**src/rtl/out_wrapper_controller.sv**
```systemverilog
// Output wrapper for the IMC: captures one result vector on imc_done_i and streams it
// out word by word over a valid/accept handshake, blocking new IMC starts until drained.
module out_wrapper_controller #(
    parameter int DATA_W  = 8,
    parameter int N_WORDS = 4
) (
    input  logic                        clk_i,
    input  logic                        rstn_i,
    input  logic                        imc_done_i,
    input  logic [N_WORDS*DATA_W-1:0]   imc_result_i,
    output logic                        imc_ready_o,
    output logic [DATA_W-1:0]           data_o,
    output logic                        data_valid_o,
    output logic                        data_last_o,
    input  logic                        data_accept_i,
    output logic                        overrun_o
);

    localparam int CNT_W = (N_WORDS > 1) ? $clog2(N_WORDS) : 1;
    localparam logic [CNT_W-1:0] LAST_IDX = CNT_W'(N_WORDS - 1);

    typedef enum logic {
        IDLE = 1'b0,
        SEND = 1'b1
    } state_t;

    state_t             state_q;
    logic [CNT_W-1:0]   cnt_q;
    logic [DATA_W-1:0]  buf_q [N_WORDS];
    logic [DATA_W-1:0]  data_q;
    logic               valid_q;
    logic               last_q;
    logic               ready_q;
    logic               overrun_q;
    logic [CNT_W-1:0]   cnt_nxt;

    assign cnt_nxt = cnt_q + 1'b1;

    // Outputs come straight from flops, so none has a combinational path from an input.
    assign imc_ready_o  = ready_q;
    assign data_o       = data_q;
    assign data_valid_o = valid_q;
    assign data_last_o  = last_q;
    assign overrun_o    = overrun_q;

    always_ff @(posedge clk_i or negedge rstn_i) begin
        if (!rstn_i) begin
            state_q   <= IDLE;
            cnt_q     <= '0;
            // NOTE: the result buffer is small and must read as zero after reset, so every
            // entry is cleared here; a large RAM would normally be left unreset.
            for (int k = 0; k < N_WORDS; k++) begin
                buf_q[k] <= '0;
            end
            data_q    <= '0;
            valid_q   <= 1'b0;
            last_q    <= 1'b0;
            ready_q   <= 1'b1;
            overrun_q <= 1'b0;
        end else begin
            // NOTE: non-blocking assignments keep every update in this block based on the
            // values from before the edge, regardless of statement order.
            case (state_q)
                IDLE: begin
                    if (imc_done_i) begin
                        for (int k = 0; k < N_WORDS; k++) begin
                            buf_q[k] <= imc_result_i[k*DATA_W +: DATA_W];
                        end
                        cnt_q   <= '0;
                        data_q  <= imc_result_i[DATA_W-1:0];
                        valid_q <= 1'b1;
                        last_q  <= 1'b0;
                        ready_q <= 1'b0;
                        state_q <= SEND;
                    end
                end

                SEND: begin
                    // A done pulse while occupied is dropped; the buffer keeps streaming.
                    if (imc_done_i) begin
                        overrun_q <= 1'b1;
                    end
                    if (data_accept_i) begin
                        if (cnt_q == LAST_IDX) begin
                            cnt_q   <= '0;
                            data_q  <= '0;
                            valid_q <= 1'b0;
                            last_q  <= 1'b0;
                            ready_q <= 1'b1;
                            state_q <= IDLE;
                        end else begin
                            cnt_q   <= cnt_nxt;
                            data_q  <= buf_q[cnt_nxt];
                            last_q  <= (cnt_nxt == LAST_IDX);
                        end
                    end
                end

                default: begin
                    cnt_q   <= '0;
                    data_q  <= '0;
                    valid_q <= 1'b0;
                    last_q  <= 1'b0;
                    ready_q <= 1'b1;
                    state_q <= IDLE;
                end
            endcase
        end
    end

endmodule

```
**config.mk**
```make
export PLATFORM = ihp-sg13g2
export DESIGN_NAME = out_wrapper_controller
export DESIGN_NICKNAME = d
export VERILOG_FILES = /design/src/rtl/out_wrapper_controller.sv
export SDC_FILE = /design/constraint.sdc
export NUM_CORES = 1
export LEC_CHECK = 0
export ABC_CLOCK_PERIOD_IN_PS = 2220
export BUFFER_PORTS_ARGS = -buffer_cell sg13g2_buf_2
export CAP_MARGIN = 15
export CORE_AREA = 25 25 126 129
export CTS_BUF_LIST = sg13g2_buf_4 sg13g2_buf_8
export DETAILED_ROUTE_END_ITERATION = 7
export DIE_AREA = 0 0 151 154
export HOLD_SLACK_MARGIN = 0.08
export PLACE_DENSITY_LB_ADDON = 0.12
export SLEW_MARGIN = 20
export SYNTH_ARGS = -nofsm -noshare
export SYNTH_HDL_FRONTEND = slang
export SYNTH_SLANG_ARGS = --single-unit
```
**constraint.sdc**
```tcl
create_clock -name clk_i -period 2.22 [get_ports clk_i]
set_input_delay 0 -clock clk_i [delete_from_list [all_inputs] [get_ports clk_i]]
set_output_delay 0 -clock clk_i [all_outputs]
set_load 0.005 [all_outputs]
```
# [After elaboration in Yosys (flattened, before gate mapping)]
# Index checks and enable logic that the tools add are counted.
[totals] out_inout_bits=12 word_cells=50 reg_bits=47 inputBits=36
[op_classes] bitwise_logic=2 n_mux=26 reduce_logical=4 eq_ne=5 n_addsub=1 magnitude_cmp=1
[op_table] op="8-bit 2-to-1 mux" n=5
[op_table] op="8-bit binary-select mux with 2-bit select" n=1
[op_table] op="8-bit one-hot mux with 2 select lines" n=1
[op_table] op="1-bit 2-to-1 mux" n=11
[op_table] op="1-bit one-hot mux with 2 select lines" n=4
[op_table] op="2-bit 2-to-1 mux" n=3
[op_table] op="2-bit AND reduction" n=3
[op_table] op="2-bit == test, second input constant" n=2
[op_table] op="2-bit != test, second input constant" n=2
[op_table] op="2-bit one-hot mux with 2 select lines" n=1
[op_table] op="3-bit greater-or-equal comparator, second input constant" n=1
[op_table] op="2-bit inverter with 3-bit output" n=1
[op_table] op="3-bit AND reduction" n=1
[op_table] op="2-bit by 1-bit adder with 2-bit output, second input constant" n=1
[op_table] op="2-bit by 1-bit != test with 1-bit output, second input constant" n=1
[op_table] op="1-bit inverter" n=1

# [Longest topological paths before layout]
# Gate-level depths: netlist (run 1).
[logic_depth] ltp_word=8 mapped_depth=5 depth_no_buf=3

# [Worst setup path after synthesis (run 1)]
# OpenSTA, ideal clock, no wires.
[synth_timing] path_kind="reg-to-reg" from="register cnt_q[0]" to="register data_q[0] (netlist: data_o[0])" path_buffers=1 arrival_time_ps=678 stages_incl_launch_ff=5 required_time_ps=2095 setup_slack_ps=1418 synth_period_minus_slack_ps=802 setup_ps=125 path_cell_list="dfrbpq_1 > buf_4 > mux2_1 > a221oi_1 > a21oi_1"
[synth_between] elab_chain_cells=8 elab_cells_between_ends=9 classes_between="add/sub (1); eq/ne (1); mux (6); bitwise (1)"
[synth_rtl] element="start, declared" line="28" rtl="logic [CNT_W-1:0] cnt_q;"
[synth_rtl] element="start signal, assigned" line="92" rtl="cnt_q <= cnt_nxt;"
[synth_rtl] element="2-bit by 1-bit adder with 2-bit output" line="37" rtl="assign cnt_nxt = cnt_q + 1'b1;"
[synth_rtl] element="2-bit inverter with 3-bit output (implied by the code)" line="93" rtl="data_q <= buf_q[cnt_nxt];"
[synth_rtl] element="8-bit binary-select mux with 2-bit select" line="93"
[synth_rtl] element="8-bit 2-to-1 mux (implied by the code) (2 in series)" line="93"
[synth_rtl] element="8-bit 2-to-1 mux *" line="84" rtl="if (cnt_q == LAST_IDX) begin"
[synth_rtl] element="8-bit 2-to-1 mux *" line="83" rtl="if (data_accept_i) begin"
[synth_rtl] element="8-bit one-hot mux with 2 select lines *" line="63" rtl="case (state_q)"
[synth_rtl] element="end signal, assigned" line="70" rtl="data_q <= imc_result_i[DATA_W-1:0];"
[synth_rtl] element="end signal, assigned" line="93"
[synth_rtl] element="end, declared" line="30" rtl="logic [DATA_W-1:0] data_q;"
# Mark *: on every way between the ends. The rest lies on a longest branch, timed or not. The select of a mux whose other input is x is not followed.
# A chain may end at the register's enable or synchronous reset.

# [Worst setup path after layout (run 1)]
[layout_timing] from="input port imc_done_i" to="register buf_q[17] (netlist bit)"
[layout_between] elab_chain_cells=1
[layout_rtl] element="start, declared" line="9" rtl="input logic imc_done_i,"
[layout_rtl] element="2-bit AND reduction (no line)"
[layout_rtl] element="end signal, assigned by index" line="67" rtl="buf_q[k] <= imc_result_i[k*DATA_W +: DATA_W];"
[layout_rtl] element="end, declared" line="29" rtl="logic [DATA_W-1:0] buf_q [N_WORDS];"
# No other way between the ends.

==> results of run 1 <==
==> sequential cells by signal (all words and copies together), names as in the netlist <==
register      flops
overrun_o         1
state_q           1
imc_ready_o       1
data_valid_o      1
cnt_q             2
buf_q            24
data_o            8
data_last_o       1
==> layer usage <==
layer / GRT usage, % / part of all wire, %
Metal2: 10.1 / 50
Metal3: 7.33 / 49
Metal4: 0 / 0.21
Metal5: 0 / 0
==> Yosys cell counts <==
master	count	area share, %
dfrbpq_1	39	56
a221oi_1	8	3.4
xnor2_1	1	0.42
inv_1	3	0.47
nor2b_1	1	0.26
buf_8	4	2.7
buf_2	1	0.26
nor2b_2	2	0.74
nand4_1	1	0.32
buf_1	2	0.42
nor3_1	1	0.26
o21ai_1	11	2.9
nand2b_1	9	2.4
nand2_1	3	0.63
nor2_1	1	0.21
a21o_1	3	1.1
mux2_1	42	22
xor2_1	1	0.42
buf_16	2	2.6
buf_4	1	0.42
a21oi_1	9	2.4
==> worst register-to-register path: cells and delay by family, from the launching register on <==
family	cells	stage delay [ns]
and+or+nand+nor	1	0.17
buffers and inverters	2	0.42
muxes	1	0.21
DFF	1	0.22
==> area by class of cell <==
cell class	count	area, sq um	share of cell area, %
flip-flops and latches	39	1910	42.5
multi-input cells	93	1290	28.8
repair buffers	101	1140	25.3
clock buffers	9	131	2.91
inverters	3	16.3	0.364
clock inverters	1	5.44	0.121
==> final timing paths <==
path	startpoint	endpoint	slack (ns)	cells past startpoint
max in group asynchronous	rstn_i	buf_q[22]	1.35	4
worst max register to register	state_q	buf_q[17]	1.08	4
min in group asynchronous	rstn_i	state_q	0.37	2
worst min register to register	overrun_o	overrun_o	0.31	1
worst min-delay path	data_accept_i	state_q	0.11	4
worst max-delay path	imc_done_i	buf_q[17]	1.0	6
==> through the flow <==
step	area [sq um]	hold WS [ns]	std cells	worst slack (ns)
floorplan	3440	0.0970	145	1.42
global placement	3780	0.190	201	1.13
detailed placement	3780	0.189	201	1.07
CTS	4490	0.111	246	0.980
global route	4490	0.118	246	0.899
finish	4490	0.106	246	0.999
==> what timing repair did <==
item / CTS / global route
hold buffers: 35 / 0
setup buffers: 0 / 0
hold endpoints to repair: 39 / 0
==> power by group <==
group	switching, mW	internal, mW
logic	0.269	0.457
registers	0.141	1.42
clock network	0.157	0.150
total	0.567	2.03
==> logic make-up (layout without fill, tap and decap cells) <==
logic type / count (synthesis) / count (layout)
buf+inv: 13 / 114
simple gates: 18 / 18
mux: 42 / 42
xor+xnor: 2 / 2
compound gates: 31 / 31
flops: 39 / 39
==> results.txt, run 1 <==
Main combinational cell family by area after synthesis -> multiplexers
# fillers -> 605
Layout overhead on the synthesized area -> 30.5%
RSZ-0062 raised after global routing -> false
Final hold vios -> 0
CTS clk-pin slew, worst paths -> 0.04 ns
Initial Util -> 33.6%
Clock Sinks -> 39
Vias per Instance -> 5.67
DR WL/cell -> 28.5 um
Crit start category -> primary input
Arr. time, crit path -> 1.33 ns
Outcome -> finished clean
XOR/XNOR share of the synthesized area -> 0.843%
Kind of critical path -> in2reg
Worst Path Buf+Inv -> 4
Synthesized cell area -> 3440 sq um
Slew Limit Fails -> 0
CP Capture Type -> flop
Initial antenna violation count -> 0
Gpl congestion -> 0.497
Taps Inserted -> 0
Most common cell after layout, fill and taps aside -> buf_2
Min Tclk post-route -> 1.22 ns
Nets -> 283
Seq cells post-synth -> 39
Commonest cells after routing, fill and taps aside -> buf_2 (47), mux2_1 (42), dfrbpq_1 (39)
I/O pins -> 48
Syn nets -> 181
CTS Root Cell -> buf_4
First-pass GRT wire length -> 10800 um
DR iter-0 viols -> 41
Seq/Total Area, Yosys -> 55.5%
Distinct cells, synth -> 21
Die Span X -> 151 um
Worst EP required -> 2.33 ns
Pwr Total -> 2.59 mW
Multiplexer area fraction after synthesis -> 22.1%
Vias -> 1394
Max-cap viol count -> 0
Post-Syn Instances -> 145
Largest net degree at the start of global routing -> 9
Total CTS buffers -> 9
Max-fanout violation count -> 0
Worst-margin pin slew -> 0.232 ns
Complex-gate fraction of the synthesized area -> 9.75%
PwrDens -> 578 nW/um^2
Worst-Skew Late Latency -> 0.23 ns
Hold Crit Class -> in2reg
DRC viols -> 0
Cell family with most CP delay -> buffers and inverters
Metal3 WL -> 3470 um
H-Tree Depth -> 3
Final period util -> 55.0%
TritonCTS clock tree -> done
Post-cts sizing count -> 0
DRT Metal2 WL -> 3520 um
Metal4 WL -> 15 um
CP Cell Sequence -> dlygate4sd3_1 -> buf_2 -> nor2b_2 -> buf_1 -> buf_1 -> mux2_1
Post-DP HPWL -> 5360 um
Slew headroom -> 90.8%
Total grt overflow -> 0
GRT Total Usage -> 4.30%
Antenna cells -> 0
Core Region -> 10200 sq um
YS warnings -> 1
Vias in the first global route -> 1656
Final core occ -> 43.9%
Max Clock Freq -> 819 MHz
Clock Skew -> 0.00287 ns
Fraction of layout cells with a size suffix above 1 -> 23.6%
Worst ir drop on vdd -> 6.16 mV
Num rows -> 27
ANT nets after route -> 0
Critical path peak fanout -> 8
Slowest stage cell on the critical path -> dlygate4sd3_1
CP most frequent cell -> buf_1
Simple-gate share of the synthesized area -> 4.80%
Router iterations before antenna repair -> 3
LEAKAGE -> 392 nW
Setup Viol. Count Final -> 0
Worst path max stage delay -> 0.35 ns
Die area -> 23300 sq um
Syn Area/Cell -> 23.7 sq um
Total negative slack -> 0 ns
Clock buffer depth -> 2
Buffers on Ports -> 47
Vert. Die Dim -> 154 um
Final wirelength -> 7010 um
(Power assumes the default switching activity.)
==> run 2, diff against run 1 <==
ABC_CLOCK_PERIOD_IN_PS = 1000   (was 2220)
clock period = 1 ns   (was 2.22 ns; I/O delays follow)
==> run 2 against run 1 <==
- utilization is 0.78 points higher
- cell count is 0.41% higher
- first-iteration DRC count shrank 12%
- sequential share of layout area fell by 0.74 points
- clock-buffer cell count did not move
- die area stayed put
- highest routed layer unchanged
- combinational power increased by 140%
- sequential power increased by 120%
==> results.txt, run 2 (synthesis gave the netlist of run 1 again) <==
Outcome -> finished clean
Die Span X -> 151 um
Levels on crit path -> 4
Max-cap viol count -> 0
Worst R2R Path Depth -> 4
Setup Viol. Count Final -> 0
Fraction of layout cells with a size suffix above 1 -> 25.5%
Buffers on Ports -> 47
Cell family with most CP delay -> flip-flops
CP Cell Sequence -> buf_8 -> mux2_1 -> a221oi_1 -> a21oi_1
Layout overhead on the synthesized area -> 32.8%
First-pass GRT wire length -> 10700 um
Largest register FFs -> 24
Slowest stage cell on the critical path -> dfrbpq_1
Worst hold-check slack -> 0.116 ns
Total negative slack -> 0 ns
Cell area after layout -> 4570 sq um
Placed Cells incl. Taps -> 203
H-Tree Depth -> 3
Hold Crit Class -> in2reg
Post-DP HPWL -> 5400 um
Post-cts sizing count -> 0
Vias -> 1383
Worst-margin pin slew -> 0.250 ns
Final hold vios -> 0
Clock Sinks -> 39
Worst setup margin -> 0.117 ns
RSZ-0062 raised after global routing -> false
Initial antenna violation count -> 0
DRC viols -> 0
Most common cell after layout, fill and taps aside -> buf_2
Worst path max stage delay -> 0.25 ns
Worst ir drop on vdd -> 12.9 mV
Vias in the first global route -> 1644
Kind of critical path -> reg2reg
Num rows -> 27
Critical path peak fanout -> 7
Taps Inserted -> 0
Gpl congestion -> 0.504
Clock buffer depth -> 2
Internal power -> 4.56 mW
Worst-Skew Late Latency -> 0.23 ns
PwrDens -> 1280 nW/um^2
P_sw -> 1.28 mW
Min Tclk post-route -> 0.883 ns
GRT Total Usage -> 4.27%
CP Capture Type -> flop
Sw Ratio -> 21.9%
LEAKAGE -> 390 nW
Post-route insts no fill -> 247
Final period util -> 88.3%
Vert. Die Dim -> 154 um
Area post-placement -> 3880 sq um
DP Worst Slack -> 0.101 ns
Arr. time, crit path -> 0.99 ns
Final core occ -> 44.6%
Pwr Total -> 5.84 mW
TritonCTS clock tree -> done
CTS Root Cell -> buf_4
Max Clock Freq -> 1130 MHz
DR WL/cell -> 27.8 um
Sequential Power Share -> 59.0%
Slew Limit Fails -> 0
Antenna cells -> 0
Router iterations before antenna repair -> 3
Hold Path Stages -> 4
Total CTS buffers -> 9
Slew headroom -> 90.0%
Worst Path Buf+Inv -> 1
Commonest cells after routing, fill and taps aside -> buf_2 (47), mux2_1 (42), dfrbpq_1 (39)
Clock Skew -> 0.00311 ns
Initial Util -> 33.6%
DR iter-0 viols -> 36
Worst EP required -> 1.11 ns
Die area -> 23300 sq um
Comb power frac -> 29.4%
Total grt overflow -> 0
Largest net degree at the start of global routing -> 9
I/O pins -> 48
ANT nets after route -> 0
Vias per Instance -> 5.60
Final wirelength -> 6860 um
Reg with most FFs -> buf_q
Max-fanout violation count -> 0
Clock network power share -> 11.5%
Core Region -> 10200 sq um
CTS clk-pin slew, worst paths -> 0.04 ns
Crit start category -> flop
Nets -> 284
[run 2: cell count changes in the layout (fill, tap and decap cells not counted), sizes merged]
cell / previous run / this run
dlygate4sd3: 35 / 34
buf: 75 / 77
[run 2: worst paths after layout]
check                           start        end  slack, ns
setup reg to reg             cnt_q[0]  data_o[2]       0.12
max in group asynchronous      rstn_i  buf_q[16]       0.35
min in group asynchronous      rstn_i  data_o[7]       0.37
hold reg to reg             overrun_o  overrun_o       0.29
setup / recovery             cnt_q[0]  data_o[2]       0.12
hold / removal             imc_done_i  data_o[4]       0.12
[run 2: cell type report]
class                   instances  area [sq um]
clock buffers                   9           131
clock inverters                 1          5.44
fillers                       607          5670
inverters                       3          16.3
multi-input cells              93          1290
flip-flops and latches         39          1910
repair buffers                102          1220
[run 2: power by group through the flow]
stage	logic (mW)	clock network (mW)	registers, mW
after floorplan	1.21	0	3.39
after global placement	1.64	0	3.47
after detailed placement	1.66	0	3.49
after CTS	1.75	0.696	3.47
after global routing	1.90	0.761	3.53
final	1.72	0.674	3.45
[run 2: repair_timing]
item	in CTS	in global routing
hold buffers	34	0
endpoints found under the hold margin	34	0
setup buffers	0	0
[run 2: worst min-delay path: stages]
cell      delay, ns
buf_2          0.09
mux2_1         0.13
nand2b_1       0.04
a21oi_1        0.05
[run 2: layer usage]
metal	track usage (%)	routed length, um
Metal3	7.39	3380
Metal4	0	12
Metal5	0	0
Metal2	9.90	3470
==> run 3, diff against run 2 <==
CTS_CLUSTER_DIAMETER = 200   (was default)
RECOVER_POWER = 50   (was default)
==> run 3 against run 2 <==
- non-clock buffer count is the same
- hold slack gained 0.0022 ns
- combinational power shrank 3%
- sequential power is essentially flat
- cell area shrank 0.52%
- critical path type unchanged
- register-to-register slack is essentially flat
==> results.txt, run 3 (synthesis gave the netlist of run 1 again) <==
Outcome -> finished clean
Slew Limit Fails -> 0
Kind of critical path -> reg2reg
Pwr Total -> 5.79 mW
Die area -> 23300 sq um
Clock buffer depth -> 2
Metal3 WL -> 3360 um
Largest register FFs -> 24
Final hold vios -> 0
Worst ir drop on vdd -> 12.9 mV
Fraction of layout cells with a size suffix above 1 -> 20.2%
CTS clk-pin slew, worst paths -> 0.04 ns
Hold Crit Class -> in2reg
DRT Metal2 WL -> 3470 um
H-Tree Depth -> 3
Largest net degree at the start of global routing -> 9
Commonest cells after routing, fill and taps aside -> mux2_1 (42), dfrbpq_1 (39), dlygate4sd3_1 (34), buf_2 (34), buf_1 (29)
Post-route insts no fill -> 247
Nets -> 284
DRC viols -> 0
Total CTS buffers -> 9
Antenna cells -> 0
Max-fanout violation count -> 0
Critical path peak fanout -> 7
Num rows -> 27
Slew headroom -> 90.0%
Min Tclk post-route -> 0.883 ns
Metal4 WL -> 12 um
Vias in the first global route -> 1644
Taps Inserted -> 0
CTS Root Cell -> buf_4
Total grt overflow -> 0
GRT Total Usage -> 4.27%
Worst-margin pin slew -> 0.250 ns
Layout overhead on the synthesized area -> 32.1%
Buffers on Ports -> 47
Vias -> 1380
Placed Cells incl. Taps -> 203
Clock Sinks -> 39
First-pass GRT wire length -> 10700 um
ANT nets after route -> 0
Initial Util -> 33.6%
Vias per Instance -> 5.59
DP Worst Slack -> 0.101 ns
Max-cap viol count -> 0
Max Clock Freq -> 1130 MHz
Worst EP required -> 1.11 ns
Post-CTS setup buffer count -> 0
Final wirelength -> 6840 um
RSZ-0062 raised after global routing -> false
Router iterations before antenna repair -> 3
TritonCTS clock tree -> done
Total negative slack -> 0 ns
Core Region -> 10200 sq um
Worst-Skew Late Latency -> 0.23 ns
Final core occ -> 44.4%
Most common cell after layout, fill and taps aside -> mux2_1
Hold Startpoint -> imc_done_i
Gpl congestion -> 0.504
Die Span X -> 151 um
Post-cts sizing count -> 0
Post-DP HPWL -> 5400 um
Worst setup margin -> 0.117 ns
LEAKAGE -> 390 nW
Clock Skew -> 0.00308 ns
Reg with most FFs -> buf_q
Arr. time, crit path -> 0.99 ns
Initial antenna violation count -> 0
CP Capture Type -> flop
I/O pins -> 48
PwrDens -> 1270 nW/um^2
Crit path launch -> cnt_q[0]
DR iter-0 viols -> 31
Final period util -> 88.3%
DR WL/cell -> 27.7 um
Crit start category -> flop
Vert. Die Dim -> 154 um
Reg2reg start -> cnt_q[0]
Setup Viol. Count Final -> 0
-- run 3: changes by cell type in the layout (fill, tap and decap cells not counted) --
cell / change
buf_1: +13
buf_2: -13
-- run 3: layout make-up --
| type | instances | area [sq um] |
|---|---|---|
| clock inverter | 1 | 5.44 |
| multi-input combinational | 93 | 1290 |
| inverter | 3 | 16.3 |
| clock buffer | 9 | 131 |
| timing repair buffer | 102 | 1190 |
| fill | 611 | 5690 |
| sequential | 39 | 1910 |
-- run 3: worst max-delay path, cell delays in order (launching register included) --
cell	delay (ns)
dfrbpq_1	0.25
buf_8	0.12
mux2_1	0.17
a221oi_1	0.15
a21oi_1	0.06
-- run 3: power breakdown --
| group | internal [mW] | switching [mW] |
|---|---|---|
| combinational | 1.04 | 0.636 |
| sequential | 3.15 | 0.295 |
| clock | 0.332 | 0.341 |
| total | 4.52 | 1.27 |
-- run 3: worst paths after layout --
path	slack, ns	cells past startpoint	endpoint
worst min-delay path	0.12	4	data_o[4]
min in group asynchronous	0.44	2	data_o[7]
worst max-delay path	0.12	4	data_o[2]
max in group asynchronous	0.28	3	buf_q[16]
worst min register to register	0.28	1	overrun_o
worst max register to register	0.12	4	data_o[2]
-- run 3: what timing repair did --
item	CTS	global route
hold buffers	34	0
endpoints found under the setup margin	0	0
hold endpoints to repair	34	0
-- run 3: per-layer routing --
metal	track usage [%]	part of all wire, %
Metal5	0	0
Metal4	0	0.18
Metal3	7.39	49
Metal2	9.90	51
-- run 3: through the flow --
stage / cell area [sq um] / hold WS, ns
floorplan: 3440 / 0.0970
global placement: 3880 / 0.189
detailed placement: 3880 / 0.190
CTS: 4570 / 0.111
global route: 4550 / 0.113
finish: 4550 / 0.118
